File: src/rtl/adc_cal_pkg.sv
// Shared types and default constants for the ADC offset calibration slice.
package adc_cal_pkg;

  // Calibration sequencer states
  typedef enum logic [2:0] {
    IDLE      = 3'd0,
    ACCUM     = 3'd1,
    UPDATE    = 3'd2,
    ROUND_END = 3'd3,
    DONE      = 3'd4
  } cal_state_e;

  // Default geometry of the interleaved converter and calibration loop
  localparam int DEF_ADC_WAYS   = 8;
  localparam int DEF_ADC_BITS   = 9;
  localparam int DEF_TRIM_BITS  = 8;
  localparam int DEF_ACC_LOG2   = 6;
  localparam int DEF_DEADBAND   = 2;
  localparam int DEF_MAX_ROUNDS = 64;

  // Width of the shared signed offset accumulator
  localparam int ACC_WIDTH = 16;

  // Mid-scale code of an unsigned converter of the given width
  function automatic int midCode(input int bits);
    return 1 << (bits - 1);
  endfunction

  localparam int MID_CODE = 256;

endpackage

File: src/rtl/adc_os_acc.sv
// Shared offset accumulator and sample counter, reused for every way in turn.
module adc_os_acc
  import adc_cal_pkg::*;
#(
  parameter int SAMPLE_W = DEF_ADC_BITS + 1,
  parameter int ACC_LOG2 = DEF_ACC_LOG2
) (
  input  logic                        clock,
  input  logic                        clkrstP_s2,
  input  logic                        clear_i,
  input  logic                        add_i,
  input  logic signed [SAMPLE_W-1:0]  sample_i,
  output logic                        last_o,
  output logic                        full_o,
  output logic signed [ACC_WIDTH-1:0] mean_o
);

  localparam int CNT_W = ACC_LOG2 + 1;
  localparam logic [CNT_W-1:0] FULL_CNT = CNT_W'(1 << ACC_LOG2);
  localparam logic [CNT_W-1:0] LAST_CNT = CNT_W'((1 << ACC_LOG2) - 1);

  logic signed [ACC_WIDTH-1:0] acc_q, acc_d;
  logic [CNT_W-1:0]            count_q, count_d;
  logic signed [ACC_WIDTH-1:0] sampleExt;

  assign sampleExt = $signed({{(ACC_WIDTH-SAMPLE_W){sample_i[SAMPLE_W-1]}}, sample_i});
  assign full_o    = (count_q == FULL_CNT);
  assign last_o    = (count_q == LAST_CNT);
  assign mean_o    = acc_q >>> ACC_LOG2;

  // Clear wins over add; a full window ignores further samples
  always_comb begin
    acc_d   = acc_q;
    count_d = count_q;
    if (clear_i) begin
      acc_d   = '0;
      count_d = '0;
    end else if (add_i && !full_o) begin
      acc_d   = acc_q + sampleExt;
      count_d = count_q + CNT_W'(1);
    end
  end

  // Accumulator and counter registers with asynchronous reset
  always_ff @(posedge clock or posedge clkrstP_s2) begin
    if (clkrstP_s2) begin
      acc_q   <= '0;
      count_q <= '0;
    end else begin
      acc_q   <= acc_d;
      count_q <= count_d;
    end
  end

endmodule

File: src/rtl/adc_os_cal.sv
// Foreground offset calibration for a time-interleaved ADC: measures each way's
// mean offset and nudges its osp/osm trim pair one step per round.
module adc_os_cal
  import adc_cal_pkg::*;
#(
  parameter int ADC_WAYS   = DEF_ADC_WAYS,
  parameter int ADC_BITS   = DEF_ADC_BITS,
  parameter int TRIM_BITS  = DEF_TRIM_BITS,
  parameter int ACC_LOG2   = DEF_ACC_LOG2,
  parameter int DEADBAND   = DEF_DEADBAND,
  parameter int MAX_ROUNDS = DEF_MAX_ROUNDS
) (
  input  logic                          clock,
  input  logic                          clkrstP_s2,
  input  logic                          cal_en,
  input  logic                          din_valid,
  input  logic [ADC_WAYS*ADC_BITS-1:0]  adc_codes,
  output logic [ADC_WAYS*TRIM_BITS-1:0] osp_trim,
  output logic [ADC_WAYS*TRIM_BITS-1:0] osm_trim,
  output logic                          cal_busy,
  output logic                          cal_done,
  output logic                          cal_fail
);

  localparam int SAMPLE_W = ADC_BITS + 1;
  localparam int WAY_W    = (ADC_WAYS > 1) ? $clog2(ADC_WAYS) : 1;
  localparam int ROUND_W  = $clog2(MAX_ROUNDS + 1);

  localparam logic [WAY_W-1:0]           WAY_LAST   = WAY_W'(ADC_WAYS - 1);
  localparam logic [ROUND_W-1:0]         ROUND_LAST = ROUND_W'(MAX_ROUNDS - 1);
  localparam logic [TRIM_BITS-1:0]       TRIM_MAX   = '1;
  localparam logic signed [SAMPLE_W-1:0] MID        = SAMPLE_W'(midCode(ADC_BITS));
  localparam logic signed [ACC_WIDTH-1:0] DB_POS    = ACC_WIDTH'(DEADBAND);
  localparam logic signed [ACC_WIDTH-1:0] DB_NEG    = -DB_POS;

  cal_state_e           state_q, state_d;
  logic [WAY_W-1:0]     way_q, way_d;
  logic [ROUND_W-1:0]   round_q, round_d;
  logic                 allConv_q, allConv_d;
  logic [TRIM_BITS-1:0] osp_q [ADC_WAYS];
  logic [TRIM_BITS-1:0] osp_d [ADC_WAYS];
  logic [TRIM_BITS-1:0] osm_q [ADC_WAYS];
  logic [TRIM_BITS-1:0] osm_d [ADC_WAYS];
  logic                 calBusy_q, calBusy_d;
  logic                 calDone_q, calDone_d;
  logic                 calFail_q, calFail_d;

  logic [ADC_BITS-1:0]         curCode;
  logic signed [SAMPLE_W-1:0]  curSample;
  logic                        accClear, accAdd, accLast, accFull;
  logic signed [ACC_WIDTH-1:0] accMean;
  logic                        adjust;

  assign curCode   = adc_codes[int'(way_q)*ADC_BITS +: ADC_BITS];
  assign curSample = $signed({1'b0, curCode}) - MID;

  // The window is only live while measuring; any other state or an abort empties it
  assign accClear = (state_q != ACCUM) || !cal_en;
  assign accAdd   = (state_q == ACCUM) && cal_en && din_valid;

  adc_os_acc #(
    .SAMPLE_W (SAMPLE_W),
    .ACC_LOG2 (ACC_LOG2)
  ) u_acc (
    .clock      (clock),
    .clkrstP_s2 (clkrstP_s2),
    .clear_i    (accClear),
    .add_i      (accAdd),
    .sample_i   (curSample),
    .last_o     (accLast),
    .full_o     (accFull),
    .mean_o     (accMean)
  );

  // Step the current way's trim pair toward zero offset, draining the opposite side first
  always_comb begin
    osp_d  = osp_q;
    osm_d  = osm_q;
    adjust = 1'b0;
    if (state_q == UPDATE && cal_en) begin
      if (accMean > DB_POS) begin
        adjust = 1'b1;
        if (osp_q[way_q] != '0) begin
          osp_d[way_q] = osp_q[way_q] - TRIM_BITS'(1);
        end else if (osm_q[way_q] != TRIM_MAX) begin
          osm_d[way_q] = osm_q[way_q] + TRIM_BITS'(1);
        end
      end else if (accMean < DB_NEG) begin
        adjust = 1'b1;
        if (osm_q[way_q] != '0) begin
          osm_d[way_q] = osm_q[way_q] - TRIM_BITS'(1);
        end else if (osp_q[way_q] != TRIM_MAX) begin
          osp_d[way_q] = osp_q[way_q] + TRIM_BITS'(1);
        end
      end
    end
  end

  // Sequencer next state: walk the ways, then decide converge / retry / give up
  always_comb begin
    state_d   = state_q;
    way_d     = way_q;
    round_d   = round_q;
    allConv_d = allConv_q;
    unique case (state_q)
      IDLE: begin
        if (cal_en) begin
          state_d   = ACCUM;
          way_d     = '0;
          round_d   = '0;
          allConv_d = 1'b1;
        end
      end
      ACCUM: begin
        if (!cal_en) begin
          state_d = IDLE;
        end else if (accFull || (din_valid && accLast)) begin
          state_d = UPDATE;
        end
      end
      UPDATE: begin
        if (!cal_en) begin
          state_d = IDLE;
        end else begin
          if (adjust) begin
            allConv_d = 1'b0;
          end
          if (way_q == WAY_LAST) begin
            state_d = ROUND_END;
          end else begin
            way_d   = way_q + WAY_W'(1);
            state_d = ACCUM;
          end
        end
      end
      ROUND_END: begin
        if (!cal_en) begin
          state_d = IDLE;
        end else if (allConv_q) begin
          state_d = DONE;
        end else begin
          round_d = round_q + ROUND_W'(1);
          if (round_q == ROUND_LAST) begin
            state_d = DONE;
          end else begin
            state_d   = ACCUM;
            way_d     = '0;
            allConv_d = 1'b1;
          end
        end
      end
      DONE: begin
        if (!cal_en) begin
          state_d = IDLE;
        end
      end
      default: state_d = IDLE;
    endcase
  end

  // Status flags follow the upcoming state so they can be registered alongside it
  always_comb begin
    calBusy_d = (state_d != IDLE) && (state_d != DONE);
    calDone_d = (state_d == DONE);
    calFail_d = 1'b0;
    if (state_d == DONE) begin
      calFail_d = (state_q == DONE) ? calFail_q : !allConv_q;
    end
  end

  // All sequencer, trim and status registers; reset throws away every trim
  always_ff @(posedge clock or posedge clkrstP_s2) begin
    if (clkrstP_s2) begin
      state_q   <= IDLE;
      way_q     <= '0;
      round_q   <= '0;
      allConv_q <= 1'b1;
      osp_q     <= '{default: '0};
      osm_q     <= '{default: '0};
      calBusy_q <= 1'b0;
      calDone_q <= 1'b0;
      calFail_q <= 1'b0;
    end else begin
      state_q   <= state_d;
      way_q     <= way_d;
      round_q   <= round_d;
      allConv_q <= allConv_d;
      osp_q     <= osp_d;
      osm_q     <= osm_d;
      calBusy_q <= calBusy_d;
      calDone_q <= calDone_d;
      calFail_q <= calFail_d;
    end
  end

  for (genvar k = 0; k < ADC_WAYS; k++) begin : g_pack
    assign osp_trim[k*TRIM_BITS +: TRIM_BITS] = osp_q[k];
    assign osm_trim[k*TRIM_BITS +: TRIM_BITS] = osm_q[k];
  end

  assign cal_busy = calBusy_q;
  assign cal_done = calDone_q;
  assign cal_fail = calFail_q;

endmodule
File: config.mk
export PLATFORM = ihp-sg13g2
export DESIGN_NAME = adc_os_cal
export DESIGN_NICKNAME = d
export VERILOG_FILES = /design/src/rtl/adc_cal_pkg.sv /design/src/rtl/adc_os_acc.sv /design/src/rtl/adc_os_cal.sv
export SDC_FILE = /design/constraint.sdc
export NUM_CORES = 1
export LEC_CHECK = 0
export BUFFER_PORTS_ARGS = -buffer_cell sg13g2_buf_2
export CORE_MARGIN = 20
export CORE_UTILIZATION = 56
export DETAILED_ROUTE_END_ITERATION = 8
export GPL_TIMING_DRIVEN = 0
export PLACE_DENSITY = 0.82
export SLEW_MARGIN = 20
export SYNTH_ARGS = -nofsm -noshare
export SYNTH_HDL_FRONTEND = slang
export SYNTH_SLANG_ARGS = --single-unit
File: constraint.sdc
create_clock -name clock -period 4.7 [get_ports clock]
set_input_delay 0.47 -clock clock [delete_from_list [all_inputs] [get_ports clock]]
set_output_delay 0.47 -clock clock [all_outputs]
set_load 0.01 [all_outputs]
Yosys cells after proc, flatten, opt, wreduce, memory -nomap -nowiden
Cells that the tools add are included.
Widths: inputs -> output; s select.
{"block": "classes", "reduce_logical": 27, "bitwise": 1, "mux": 59, "n_mul": 1, "n_lt_le_gt_ge": 4, "add_sub_neg": 9, "n_eq_ne": 25, "shifts": 1}
{"operator": "$mux 64", "count": 10}
{"operator": "$bwmux 64", "count": 4}
{"operator": "$shiftx 72x8->9", "count": 1}
{"operator": "$bmux 8 s3", "count": 2}
{"operator": "$mux 8", "count": 5}
{"operator": "$mux 3", "count": 13}
{"operator": "$mux 7", "count": 5}
{"operator": "$mux 16", "count": 2}
{"operator": "$demux 8 s3", "count": 1}
{"operator": "$ne 2x2->1 const B", "count": 10}
{"operator": "$add 16x10->16", "count": 1}
{"operator": "$add 8x1->8 const B", "count": 2}
{"operator": "$ne 8x8->1 const B", "count": 2}
{"operator": "$reduce_bool 8->1", "count": 2}
{"operator": "$sub 8x1->8 const B", "count": 2}
{"operator": "$pmux 3 s5", "count": 1}
{"operator": "$reduce_and 5->1", "count": 3}
{"operator": "$add 7x1->7 const B", "count": 2}
{"operator": "$eq 7x6->1 const B", "count": 2}
{"operator": "$pmux 7 s2", "count": 1}
{"operator": "$mux 1", "count": 11}
{"operator": "$gt 10x3->1 const B", "count": 1}
{"operator": "$lt 10x2->1 const B", "count": 1}
{"operator": "$reduce_bool 2->1", "count": 5}
{"operator": "23 further kinds", "count": 38}
{"block": "word_totals", "register_bits": 168, "elab_cells": 152}

Depth between registers and ports, before layout
Gate-level depths: netlist (run 1).
{"block": "depth", "depth_word": 10, "mapped_depth": 16}

By module
A second synthesis (run 1) with hierarchy kept.
{"block": "unflattened", "hier_cells": 929, "hier_area_um2": 17946.8}
{"module": "adc_os_cal", "area_each_um2": 14757.3, "instances": 1, "cells_per_inst": 694}
{"module": "adc_os_acc", "area_each_um2": 3189.5, "instances": 1, "cells_per_inst": 235}

Worst setup path before layout (run 1)
No wires, ideal clock.
{"block": "synth_timing", "path_type": "register -> register", "from": "reg way_q[0]", "to": "reg osp_q, in the netlist osp_trim[22]", "path_slack_ns": 2.729, "arrival_ns": 1.852, "n_path_buf": 3, "setup_ns": 0.118, "synth_period_minus_slack_ns": 1.971, "path_stages_with_launch": 14, "path_cell_list": "dfrbpq_1 buf_16 buf_16 mux4_1 mux2_1 or2_1 or3_1 nor4_1 a21oi_1 or3_1 nor4_2 nand2_1 buf_2 mux2_1"}
{"block": "synth_between", "elab_chain_cells": 10}
{"element": "from (decl)", "line": "adc_os_cal.sv:37", "text": "logic [WAY_W-1:0] way_q, way_d;"}
{"element": "from (signal assigned)", "line": "adc_os_cal.sv:185", "text": "way_q <= way_d;"}
{"element": "$not 3->4 (implied by the code) (*)"}
{"element": "$bmux 8 s3 (tied with other cells)"}
{"element": "$mux 8 (implied by the code) or $logic_and 1x1->1 (tied branches)"}
{"element": "$mux 8 (on tied branches)"}
{"element": "$add 8x1->8 or $demux 8 s3 (tied branches)", "line": "adc_os_cal.sv:93, adc_os_cal.sv:84"}
{"element": "$bwmux 64", "line": "adc_os_cal.sv:93", "text": "osp_d[way_q] = osp_q[way_q] + TRIM_BITS'(1);"}
{"element": "$mux 64", "line": "adc_os_cal.sv:92", "text": "end else if (osp_q[way_q] != TRIM_MAX) begin"}
{"element": "$mux 64", "line": "adc_os_cal.sv:90", "text": "if (osm_q[way_q] != '0) begin"}
{"element": "$mux 64", "line": "adc_os_cal.sv:88", "text": "end else if (accMean < DB_NEG) begin"}
{"element": "$mux 64", "line": "adc_os_cal.sv:81", "text": "if (accMean > DB_POS) begin"}
{"element": "to (signal assigned)", "line": "adc_os_cal.sv:188", "text": "osp_q <= osp_d;"}
{"element": "to (decl)", "line": "adc_os_cal.sv:40", "text": "logic [TRIM_BITS-1:0] osp_q [ADC_WAYS];"}
Mark *: on every way between the ends. The rest lies on a longest branch, timed or not. The select of a mux whose other input is x is not followed.
A chain may end at the register's enable or synchronous reset.

Final worst setup path (run 1)
{"block": "layout_timing", "from": "reg way_q[0]", "to": "reg osp_q, in the netlist osp_trim[21]"}
The elaborated chain is that of the path after synthesis.

==> results.py, run 1 <==
metrics = {
    "worst_setup_path": {
        "arrival_ns": 4.08,
        "path_max_fanout": 8,
        "required_ns": 4.95,
        "cp-end-kind": "flip-flop",
        "critPathKind": "flip-flop to flip-flop",
        "path_cells": "buf_16 > buf_16 > buf_1 > buf_16 > buf_1 > buf_8 > buf_1 > buf_4 > buf_1 > mux4_1 > a21oi_1 > a21oi_1 > or3_1 > nor4_2 > nand2_1 > buf_2 > mux2_1",
        "crit_top_cell": "buf_1",
        "slowest_delay_ns": 0.38,
        "critPathLaunchType": "flip-flop",
        "slowest_stage": "buf_1",
    },
    "clock_network": {
        "cts.sinks": 167,
        "clkLatencyLatePin_ns": 0.38,
        "ctsResizeCount": 0,
        "cts-root-buf": "buf_8",
        "clock_path_buffers": 3,
        "cts_tree": "built",
        "h-tree-depth": 5,
        "cts_setup_buffers": 0,
        "clk_pin_slew_ns": 0.03,
        "cts_buffers": 49,
        "postCtsHoldBufs": 0,
    },
    "power": {
        "peakVddDrop_uv": 4890,
        "netSwitchingFraction_pct": 17.3,
        "seq_power_share_pct": 53.0,
        "clkPwrFrac_pct": 40.7,
        "intPower_mw": 3.03,
        "power_density_nw_per_um2": 173,
        "p_comb_share_pct": 6.3,
        "power_leakage_nw": 730,
        "p_switching_mw": 0.633,
    },
    "run": {
        "cap_viol_max_count": 0,
    },
    "final_layout": {
        "drive_above_1_share_pct": 26.9,
        "nets": 1239,
        "multi_input_area_um2": 8050,
        "finish.utilization_pct": 70.9,
        "layout.cells.non_filler": 1168,
        "syn2layout_area_growth_pct": 22.1,
        "fill_cells": 1247,
        "antenna_cells_inserted": 0,
        "ff_latch_area_um2": 8180,
    },
    "timing": {
        "hold_viol_final": 0,
        "worst_pin_slew_ns": 0.468,
        "rsz0062_at_grt": "false",
        "slew_viol_final": 0,
        "min_period_over_period_pct": 81.6,
        "fin_worst_hold_slack_ns": 0.287,
        "slew_headroom_pct": 81.4,
        "tns_ns": 0,
        "fanout_violations": 1,
        "clock_skew_ns": 0.0201,
        "setup_viol": 0,
        "max_freq_mhz": 261,
        "period_needed_ns": 3.84,
    },
    "drt": {
        "via_per_inst": 6.73,
        "dr.pass1.iters": 5,
        "wl_metal2_um": 22400,
        "first_iter_violations": 532,
        "vias": 7866,
        "dr_wl_metal4_um": 2980,
        "metal3_length_um": 19000,
        "drc_errors": 0,
        "wl_per_cell_um": 38.1,
        "wl_um": 44500,
        "final_antenna_net_count": 0,
    },
    "logic_synthesis": {
        "synth_comb_area_leader": "multiplexers",
        "syn_inst": 848,
        "synth-xor-area-share_pct": 4.18,
        "ys.warnings.count": 1,
        "yosys.area_share.simple_pct": 12.4,
        "synth.mux.area_fraction_pct": 21.9,
        "synth_seq_cells": 167,
        "synth_fp_nets": 924,
        "synth.cell_area_um2": 17300,
        "synth-compound-area-share_pct": 7.92,
        "synthDistinctLibCells": 40,
        "ys_seq_area_share_pct": 47.2,
        "avgSynthCellArea_um2": 20.5,
    },
    "global_routing": {
        "grtUsageTotal_pct": 12.5,
        "antenna_found_initial": 0,
        "grt_pass1_wl_um": 64800,
        "grt_max_degree": 17,
        "grt_overflow": 0,
        "grt_pass1_vias": 8039,
    },
    "die": {
        "taps": 0,
        "rows": 45,
        "initial_utilization_pct": 58.1,
        "chipWidth_um": 216,
        "design.die.area_um2": 46700,
        "coreArea_um2": 29900,
        "ioPinCount": 207,
        "fp.dieH_um": 216,
    },
    "placed_design": {
        "gp_congestion": 0.573,
        "dp.cells": 1112,
        "io_buffers": 206,
        "dpl.hpwl_um": 34400,
    },
    "outcome": {
        "status": "finished with violations",
        "violations": "fanout limit",
    },
    "worst_hold_path": {
        "min_path_type": "flip-flop to flip-flop",
    },
}
routing by layer:
| metal | track usage, % | vias up | share of wire, % |
|---|---|---|---|
| Metal1 | - | 3825 | - |
| Metal2 | 31.3 | 3703 | 50 |
| Metal3 | 19.2 | 328 | 43 |
| Metal4 | 1.09 | 10 | 6.7 |
| Metal5 | 0 | - | 0.15 |
cells in the final DEF (no fill, tap or decap), types with 4 or more instances in the layout:
cell	synthesis	routed
buf_8	10	43
buf_16	8	24
nor2_1	59	59
a22oi_1	19	19
nor2b_1	15	15
and3_1	6	6
mux4_1	25	25
dfrbpq_1	167	167
xnor2_1	30	30
nand3_1	18	18
or3_1	5	5
nand2_1	42	42
a221oi_1	16	16
nand2b_1	12	12
buf_4	8	8
nor3_1	8	8
xor2_1	20	20
nor4_2	4	4
and2_1	33	33
a21o_1	15	15
nand4_1	9	9
mux2_1	156	156
or2_1	7	7
a21oi_1	34	34
inv_1	19	26
buf_2	18	224
o21ai_1	45	45
buf_1	17	75
final timing paths:
kind / slack, ns / start / end / cells after the start
max: 0.86 / way_q[0] / osp_trim[21] / 17
min: 0.29 / osp_trim[16] / osp_trim[16] / 1
max reg2reg: 0.86 / way_q[0] / osp_trim[21] / 17
min reg2reg: 0.29 / osp_trim[16] / osp_trim[16] / 1
max in group asynchronous: 3.49 / clkrstP_s2 / osm_trim[38] / 6
min in group asynchronous: 0.77 / clkrstP_s2 / u_acc.count_q[6] / 4
power groups by stage:
stage	registers (mW)	logic, mW	clock network (mW)
floorplan	1.97	0.147	0
global placement	1.98	0.210	0
detailed placement	1.96	0.224	0
CTS	1.94	0.226	1.49
global route	1.94	0.249	1.56
finish	1.94	0.231	1.49
per-stage QoR:
step	power [mW]	instance area, um2	setup slack, ns
global route	3.75	21200	0.651
global placement	2.19	19200	0.112
finish	3.67	21200	0.864
floorplan	2.12	17300	1.18
detailed placement	2.18	19600	0.858
CTS	3.66	21200	0.834
Yosys cell counts, drive strengths merged:
cell type / n / area share, %
inv: 20 / 0.66
and2: 33 / 1.7
a21o: 15 / 1.1
mux4: 25 / 5.5
a221oi: 16 / 1.3
nand3b: 3 / 0.22
a22oi: 19 / 1.2
and4: 3 / 0.25
nor2: 61 / 2.6
mux2: 157 / 16
or2: 8 / 0.43
or4: 3 / 0.25
or3: 5 / 0.37
nand2b: 13 / 0.71
dfrbpq: 167 / 47
xor2: 20 / 1.7
nor3: 9 / 0.51
nor2b: 17 / 0.93
nor4: 7 / 0.69
o21ai: 45 / 2.4
nand4: 9 / 0.56
and3: 6 / 0.44
buf: 61 / 5.8
nand3: 18 / 0.94
a21oi: 36 / 1.9
xnor2: 30 / 2.5
nand2: 42 / 1.8
state kept, by name (all words and copies together) (netlist names):
name           count
allConv_q          1
cal_busy           1
way_q              3
u_acc.count_q      7
osm_trim          64
round_q            7
u_acc.acc_q       16
osp_trim          64
cal_done           1
state_q            2
cal_fail           1
final cells by class:
| cell class | count | area share, % |
|---|---|---|
| multi-input cells | 600 | 38.0 |
| plain buffers | 61 | 4.73 |
| flip-flops and latches | 167 | 38.6 |
| clock buffers | 49 | 7.10 |
| repair buffers | 264 | 10.8 |
| clock inverters | 7 | 0.180 |
| inverters | 20 | 0.540 |
worst max-delay path, delay by kind of cell, from the launching register on:
family | cells | cell delay, ns
buf+inv | 10 | 2.19
mux | 2 | 0.47
simple gates | 3 | 0.45
compound gates | 2 | 0.38
flops | 1 | 0.21
logic make-up (layout without fill, tap and decap cells):
group	count (synthesis)	count (layout)
mux	182	182
simple gates	237	237
flops	167	167
buf+inv	81	401
compound gates	131	131
xor+xnor	50	50
Power figures use the tool's default switching activity.
==> run 2, diff against run 1 <==
Clock period 4.7 ns to 3.94 ns, I/O delays scaled along.
==> run 2 against run 1 <==
  * The run still ends with fanout limit unresolved
  * Via count unchanged
  * Wire length hardly changed
  * Cell count unchanged
  * Critical endpoint unchanged
  * Worst hold slack worse by 0.068 ns
  * Largest cell class unchanged
  * Global-route usage is the same
  * Maximum frequency increased by 5.1%
  * Worst setup slack got worse by 0.57 ns
  * Die area unchanged
  * Sequential share of layout area hardly changed
  * First-iteration DRC count down 0.19%
==> results.py, run 2 (synthesis results as in run 1) <==
metrics = {
    "outcome": {
        "status": "finished with violations",
        "violations": "fanout limit",
    },
    "clock_network": {
        "clkLatencyLatePin_ns": 0.38,
        "cts.sinks": 167,
        "cts_setup_buffers": 0,
        "ctsResizeCount": 0,
        "h-tree-depth": 5,
        "clk_pin_slew_ns": 0.03,
        "cts-root-buf": "buf_8",
        "cts_tree": "built",
        "postCtsHoldBufs": 0,
        "clock_path_buffers": 3,
        "cts_buffers": 49,
    },
    "run": {
        "cap_viol_max_count": 0,
    },
    "timing": {
        "clock_skew_ns": 0.0177,
        "period_needed_ns": 3.65,
        "fanout_violations": 1,
        "setup_viol": 0,
        "slew_headroom_pct": 83.4,
        "min_period_over_period_pct": 92.6,
        "max_freq_mhz": 274,
        "tns_ns": 0,
        "rsz0062_at_grt": "false",
        "hold_viol_final": 0,
        "setup_ws_ns": 0.292,
        "worst_pin_slew_ns": 0.415,
        "slew_viol_final": 0,
    },
    "die": {
        "initial_utilization_pct": 58.1,
        "design.die.area_um2": 46700,
        "ioPinCount": 207,
        "coreArea_um2": 29900,
        "taps": 0,
        "chipWidth_um": 216,
        "rows": 45,
        "fp.dieH_um": 216,
    },
    "worst_setup_path": {
        "slowest_stage": "mux4_1",
        "arrival_ns": 3.90,
        "critPathLaunchType": "flip-flop",
        "path_cells": "buf_16 > buf_16 > buf_1 > buf_16 > buf_2 > buf_8 > buf_1 > buf_4 > buf_1 > mux4_1 > a21oi_1 > a21oi_1 > or3_1 > nor4_2 > nand2_1 > buf_2 > mux2_1",
        "critPathKind": "flip-flop to flip-flop",
        "path_max_fanout": 8,
        "cp-end-kind": "flip-flop",
        "required_ns": 4.19,
        "worst-path-buf-inv": 10,
        "critical-path-top-delay-family": "buffers and inverters",
        "slowest_delay_ns": 0.30,
    },
    "placed_design": {
        "dpl.hpwl_um": 34400,
        "gp_congestion": 0.573,
        "io_buffers": 206,
        "pre_cts_ws_ns": 0.0976,
    },
    "global_routing": {
        "grtUsageTotal_pct": 12.5,
        "grt_pass1_wl_um": 64800,
        "grt_pass1_vias": 8039,
        "antenna_found_initial": 0,
        "grt_max_degree": 17,
        "grt_overflow": 0,
    },
    "power": {
        "power_leakage_nw": 730,
        "peakVddDrop_uv": 5840,
        "power_density_nw_per_um2": 206,
    },
    "final_layout": {
        "layout_commonest_cell": "buf_2",
        "syn2layout_area_growth_pct": 22.1,
        "finish.utilization_pct": 70.9,
        "layout_common_cells": "225 x buf_2, 167 x dfrbpq_1, 156 x mux2_1",
        "drive_above_1_share_pct": 27.0,
        "antenna_cells_inserted": 0,
        "nets": 1239,
    },
    "drt": {
        "drc_errors": 0,
        "final_antenna_net_count": 0,
        "first_iter_violations": 531,
        "dr.pass1.iters": 5,
        "via_per_inst": 6.73,
        "wl_um": 44500,
        "wl_per_cell_um": 38.1,
        "vias": 7866,
    },
    "worst_hold_path": {
        "min_path_type": "input port to flip-flop",
    },
}
-- run 2: cell count changes in the layout (fill, tap and decap cells not counted) --
cell | before | now
buf_2 | 224 | 225
buf_1 | 75 | 74
-- run 2: worst paths after layout --
kind | start | to | slack, ns | cells after the start
max in group asynchronous | clkrstP_s2 | osm_trim[38] | 2.79 | 6
worst max register to register | way_q[0] | osp_trim[21] | 0.29 | 17
worst min-delay path | cal_en | cal_fail | 0.22 | 2
worst min register to register | osp_trim[16] | osp_trim[16] | 0.29 | 1
worst max-delay path | way_q[0] | osp_trim[21] | 0.29 | 17
min in group asynchronous | clkrstP_s2 | u_acc.count_q[6] | 0.69 | 4
-- run 2: metrics by stage --
step,instances,instance area [um2],power [mW],hold WS (ns)
floorplan,848,17300,2.53,0.268
global placement,1054,19200,2.61,0.277
detailed placement,1112,19600,2.60,0.279
CTS,1168,21200,4.36,0.201
global route,1168,21200,4.48,0.210
finish,1168,21200,4.37,0.220
-- run 2: per-layer routing --
metal / routed length [um] / vias up / global-route usage, %
Metal1: - / 3827 / -
Metal2: 22500 / 3698 / 31.3
Metal3: 19000 / 333 / 19.2
Metal4: 2930 / 8 / 1.09
Metal5: 96 / - / 0
-- run 2: layout make-up --
cell class	instances	area, um2
Sequential cell	167	8180
Fill cell	1247	8700
Clock buffer	49	1500
Buffer	61	1000
Multi-Input combinational cell	600	8050
Inverter	20	114
Timing Repair Buffer	264	2290
Clock inverter	7	38.1
-- run 2: report_power, final --
part	switching, mW	internal (mW)
combinational	0.178	0.0982
clock	0.571	1.21
sequential	0.00668	2.31
total	0.755	3.62
==> run 3, diff against run 2 <==
Settings changed: CORE_ASPECT_RATIO set to 0.7.
==> run 3 against run 2 <==
  * Critical endpoint is now osp_trim[19]
  * Final area about the same
  * Wire length increased by 2.3%
  * First-iteration DRC count rose by 0.56%
  * Clock power hardly changed
  * Worst setup slack improved by 0.023 ns
  * Maximum frequency increased by 0.62%
  * Utilization down 0.60 points
  * Cell count about the same
  * The flow still finishes with violations (fanout limit)
  * Critical path depth did not move
  * Clock skew shrank 0.0055 ns
  * Sequential cell count did not move
  * Sequential share of layout area about the same
==> results.py, run 3 (synthesis results as in run 1) <==
metrics = {
    "drt": {
        "dr_wl_metal4_um": 2130,
        "dr.pass1.iters": 7,
        "first_iter_violations": 534,
        "wl_metal2_um": 21600,
        "wl_per_cell_um": 39.0,
        "via_per_inst": 6.82,
        "final_antenna_net_count": 0,
        "drc_errors": 0,
        "metal3_length_um": 21500,
        "vias": 7961,
        "wl_um": 45600,
    },
    "die": {
        "rows": 38,
        "initial_utilization_pct": 57.6,
        "coreArea_um2": 30100,
        "ioPinCount": 207,
        "design.die.area_um2": 46900,
        "taps": 0,
        "chipWidth_um": 250,
        "fp.dieH_um": 187,
    },
    "worst_setup_path": {
        "critPathKind": "flip-flop to flip-flop",
        "worst-path-buf-inv": 10,
        "slowest_delay_ns": 0.33,
        "critical-path-top-delay-family": "buffers and inverters",
        "arrival_ns": 3.87,
        "required_ns": 4.18,
        "slowest_stage": "buf_1",
        "cp-end-kind": "flip-flop",
        "critPathLaunchType": "flip-flop",
        "path_cells": "buf_16 > buf_16 > buf_1 > buf_16 > buf_1 > buf_8 > buf_2 > buf_4 > buf_1 > mux4_1 > a21oi_1 > a21oi_1 > or3_1 > nor4_2 > nand2_1 > buf_2 > mux2_1",
        "path_max_fanout": 8,
    },
    "power": {
        "power_leakage_nw": 743,
        "peakVddDrop_uv": 2410,
        "power_density_nw_per_um2": 207,
    },
    "final_layout": {
        "syn2layout_area_growth_pct": 22.1,
        "layout_common_cells": "225 x buf_2, 167 x dfrbpq_1, 156 x mux2_1",
        "finish.utilization_pct": 70.3,
        "fill_cells": 1280,
        "drive_above_1_share_pct": 27.0,
        "layout_commonest_cell": "buf_2",
        "antenna_cells_inserted": 0,
        "nets": 1238,
    },
    "clock_network": {
        "h-tree-depth": 5,
        "cts_setup_buffers": 0,
        "clock_path_buffers": 3,
        "cts_tree": "built",
        "cts_buffers": 49,
        "clk_pin_slew_ns": 0.03,
        "cts-root-buf": "buf_8",
        "clkLatencyLatePin_ns": 0.37,
        "cts.sinks": 167,
    },
    "timing": {
        "clock_skew_ns": 0.0121,
        "setup_viol": 0,
        "fanout_violations": 1,
        "fin_worst_hold_slack_ns": 0.214,
        "period_needed_ns": 3.63,
        "slew_headroom_pct": 82.9,
        "setup_ws_ns": 0.314,
        "worst_pin_slew_ns": 0.429,
        "max_freq_mhz": 276,
        "hold_viol_final": 0,
        "min_period_over_period_pct": 92.0,
        "rsz0062_at_grt": "false",
        "slew_viol_final": 0,
    },
    "global_routing": {
        "antenna_found_initial": 0,
        "grt_overflow": 0,
        "grt_max_degree": 17,
        "grtUsageTotal_pct": 12.6,
        "grt_pass1_vias": 8117,
        "grt_pass1_wl_um": 65700,
    },
    "placed_design": {
        "gp_congestion": 0.553,
        "io_buffers": 206,
        "pre_cts_ws_ns": 0.218,
        "dpl.hpwl_um": 35000,
    },
    "worst_hold_path": {
        "min_path_type": "input port to flip-flop",
    },
    "outcome": {
        "violations": "fanout limit",
        "status": "finished with violations",
    },
    "run": {
        "cap_viol_max_count": 0,
    },
}
-- run 3: worst register-to-register path, stage by stage (launching register included) --
cell      delay, ns
dfrbpq_1       0.21
buf_16         0.11
buf_16         0.07
buf_1          0.26
buf_16         0.16
buf_1          0.33
buf_8          0.19
buf_2          0.21
buf_4          0.17
buf_1          0.26
mux4_1         0.30
a21oi_1        0.20
a21oi_1        0.19
or3_1          0.20
nor4_2         0.17
nand2_1        0.10
buf_2          0.18
mux2_1         0.17
-- run 3: routing by layer --
layer / global-route usage, % / vias up / part of all wire, %
Metal1: - / 3822 / -
Metal4: 0.659 / 16 / 4.7
Metal3: 21.4 / 298 / 47
Metal5: 0.238 / - / 0.53
Metal2: 28.8 / 3825 / 48
-- run 3: where the power goes --
| part | internal, mW | switching (mW) |
|---|---|---|
| combinational | 0.0980 | 0.176 |
| clock | 1.21 | 0.583 |
| sequential | 2.31 | 0.00705 |
| total | 3.62 | 0.766 |
-- run 3: final timing paths --
check	cells after the start	from	slack, ns	to
setup / recovery	17	way_q[0]	0.31	osp_trim[19]
hold / removal	2	cal_en	0.21	cal_fail
setup reg to reg	17	way_q[0]	0.31	osp_trim[19]
hold reg to reg	1	osp_trim[0]	0.29	osp_trim[0]
max in group asynchronous	7	clkrstP_s2	2.59	osm_trim[7]
min in group asynchronous	4	clkrstP_s2	0.68	osp_trim[51]
-- run 3: what timing repair did --
action / 4_1_cts / 5_1_grt
resized for setup: 0 / 1
setup endpoints to repair: 0 / 38
hold buffers: 0 / 0
-- run 3: cell type report --
type                            count  area [um2]  area share (%)
Sequential cell                   167        8180            38.6
Timing Repair Buffer              263        2280            10.8
Inverter                           20         114           0.540
Multi-Input combinational cell    600        8050            38.0
Buffer                             61        1000            4.73
Clock buffer                       49        1500            7.10
Clock inverter                      7        38.1           0.180
-- run 3: through the flow --
| step | area [um2] | setup TNS (ns) | power (mW) | instances |
|---|---|---|---|---|
| 6_report | 21200 | 0 | 4.38 | 1167 |
| 5_1_grt | 21200 | 0 | 4.47 | 1167 |
| 4_1_cts | 21200 | 0 | 4.37 | 1167 |
| 3_5_place_dp | 19600 | 0 | 2.60 | 1111 |
| 3_3_place_gp | 19200 | -90.62 | 2.61 | 1054 |
| 2_1_floorplan | 17300 | 0 | 2.53 | 848 |
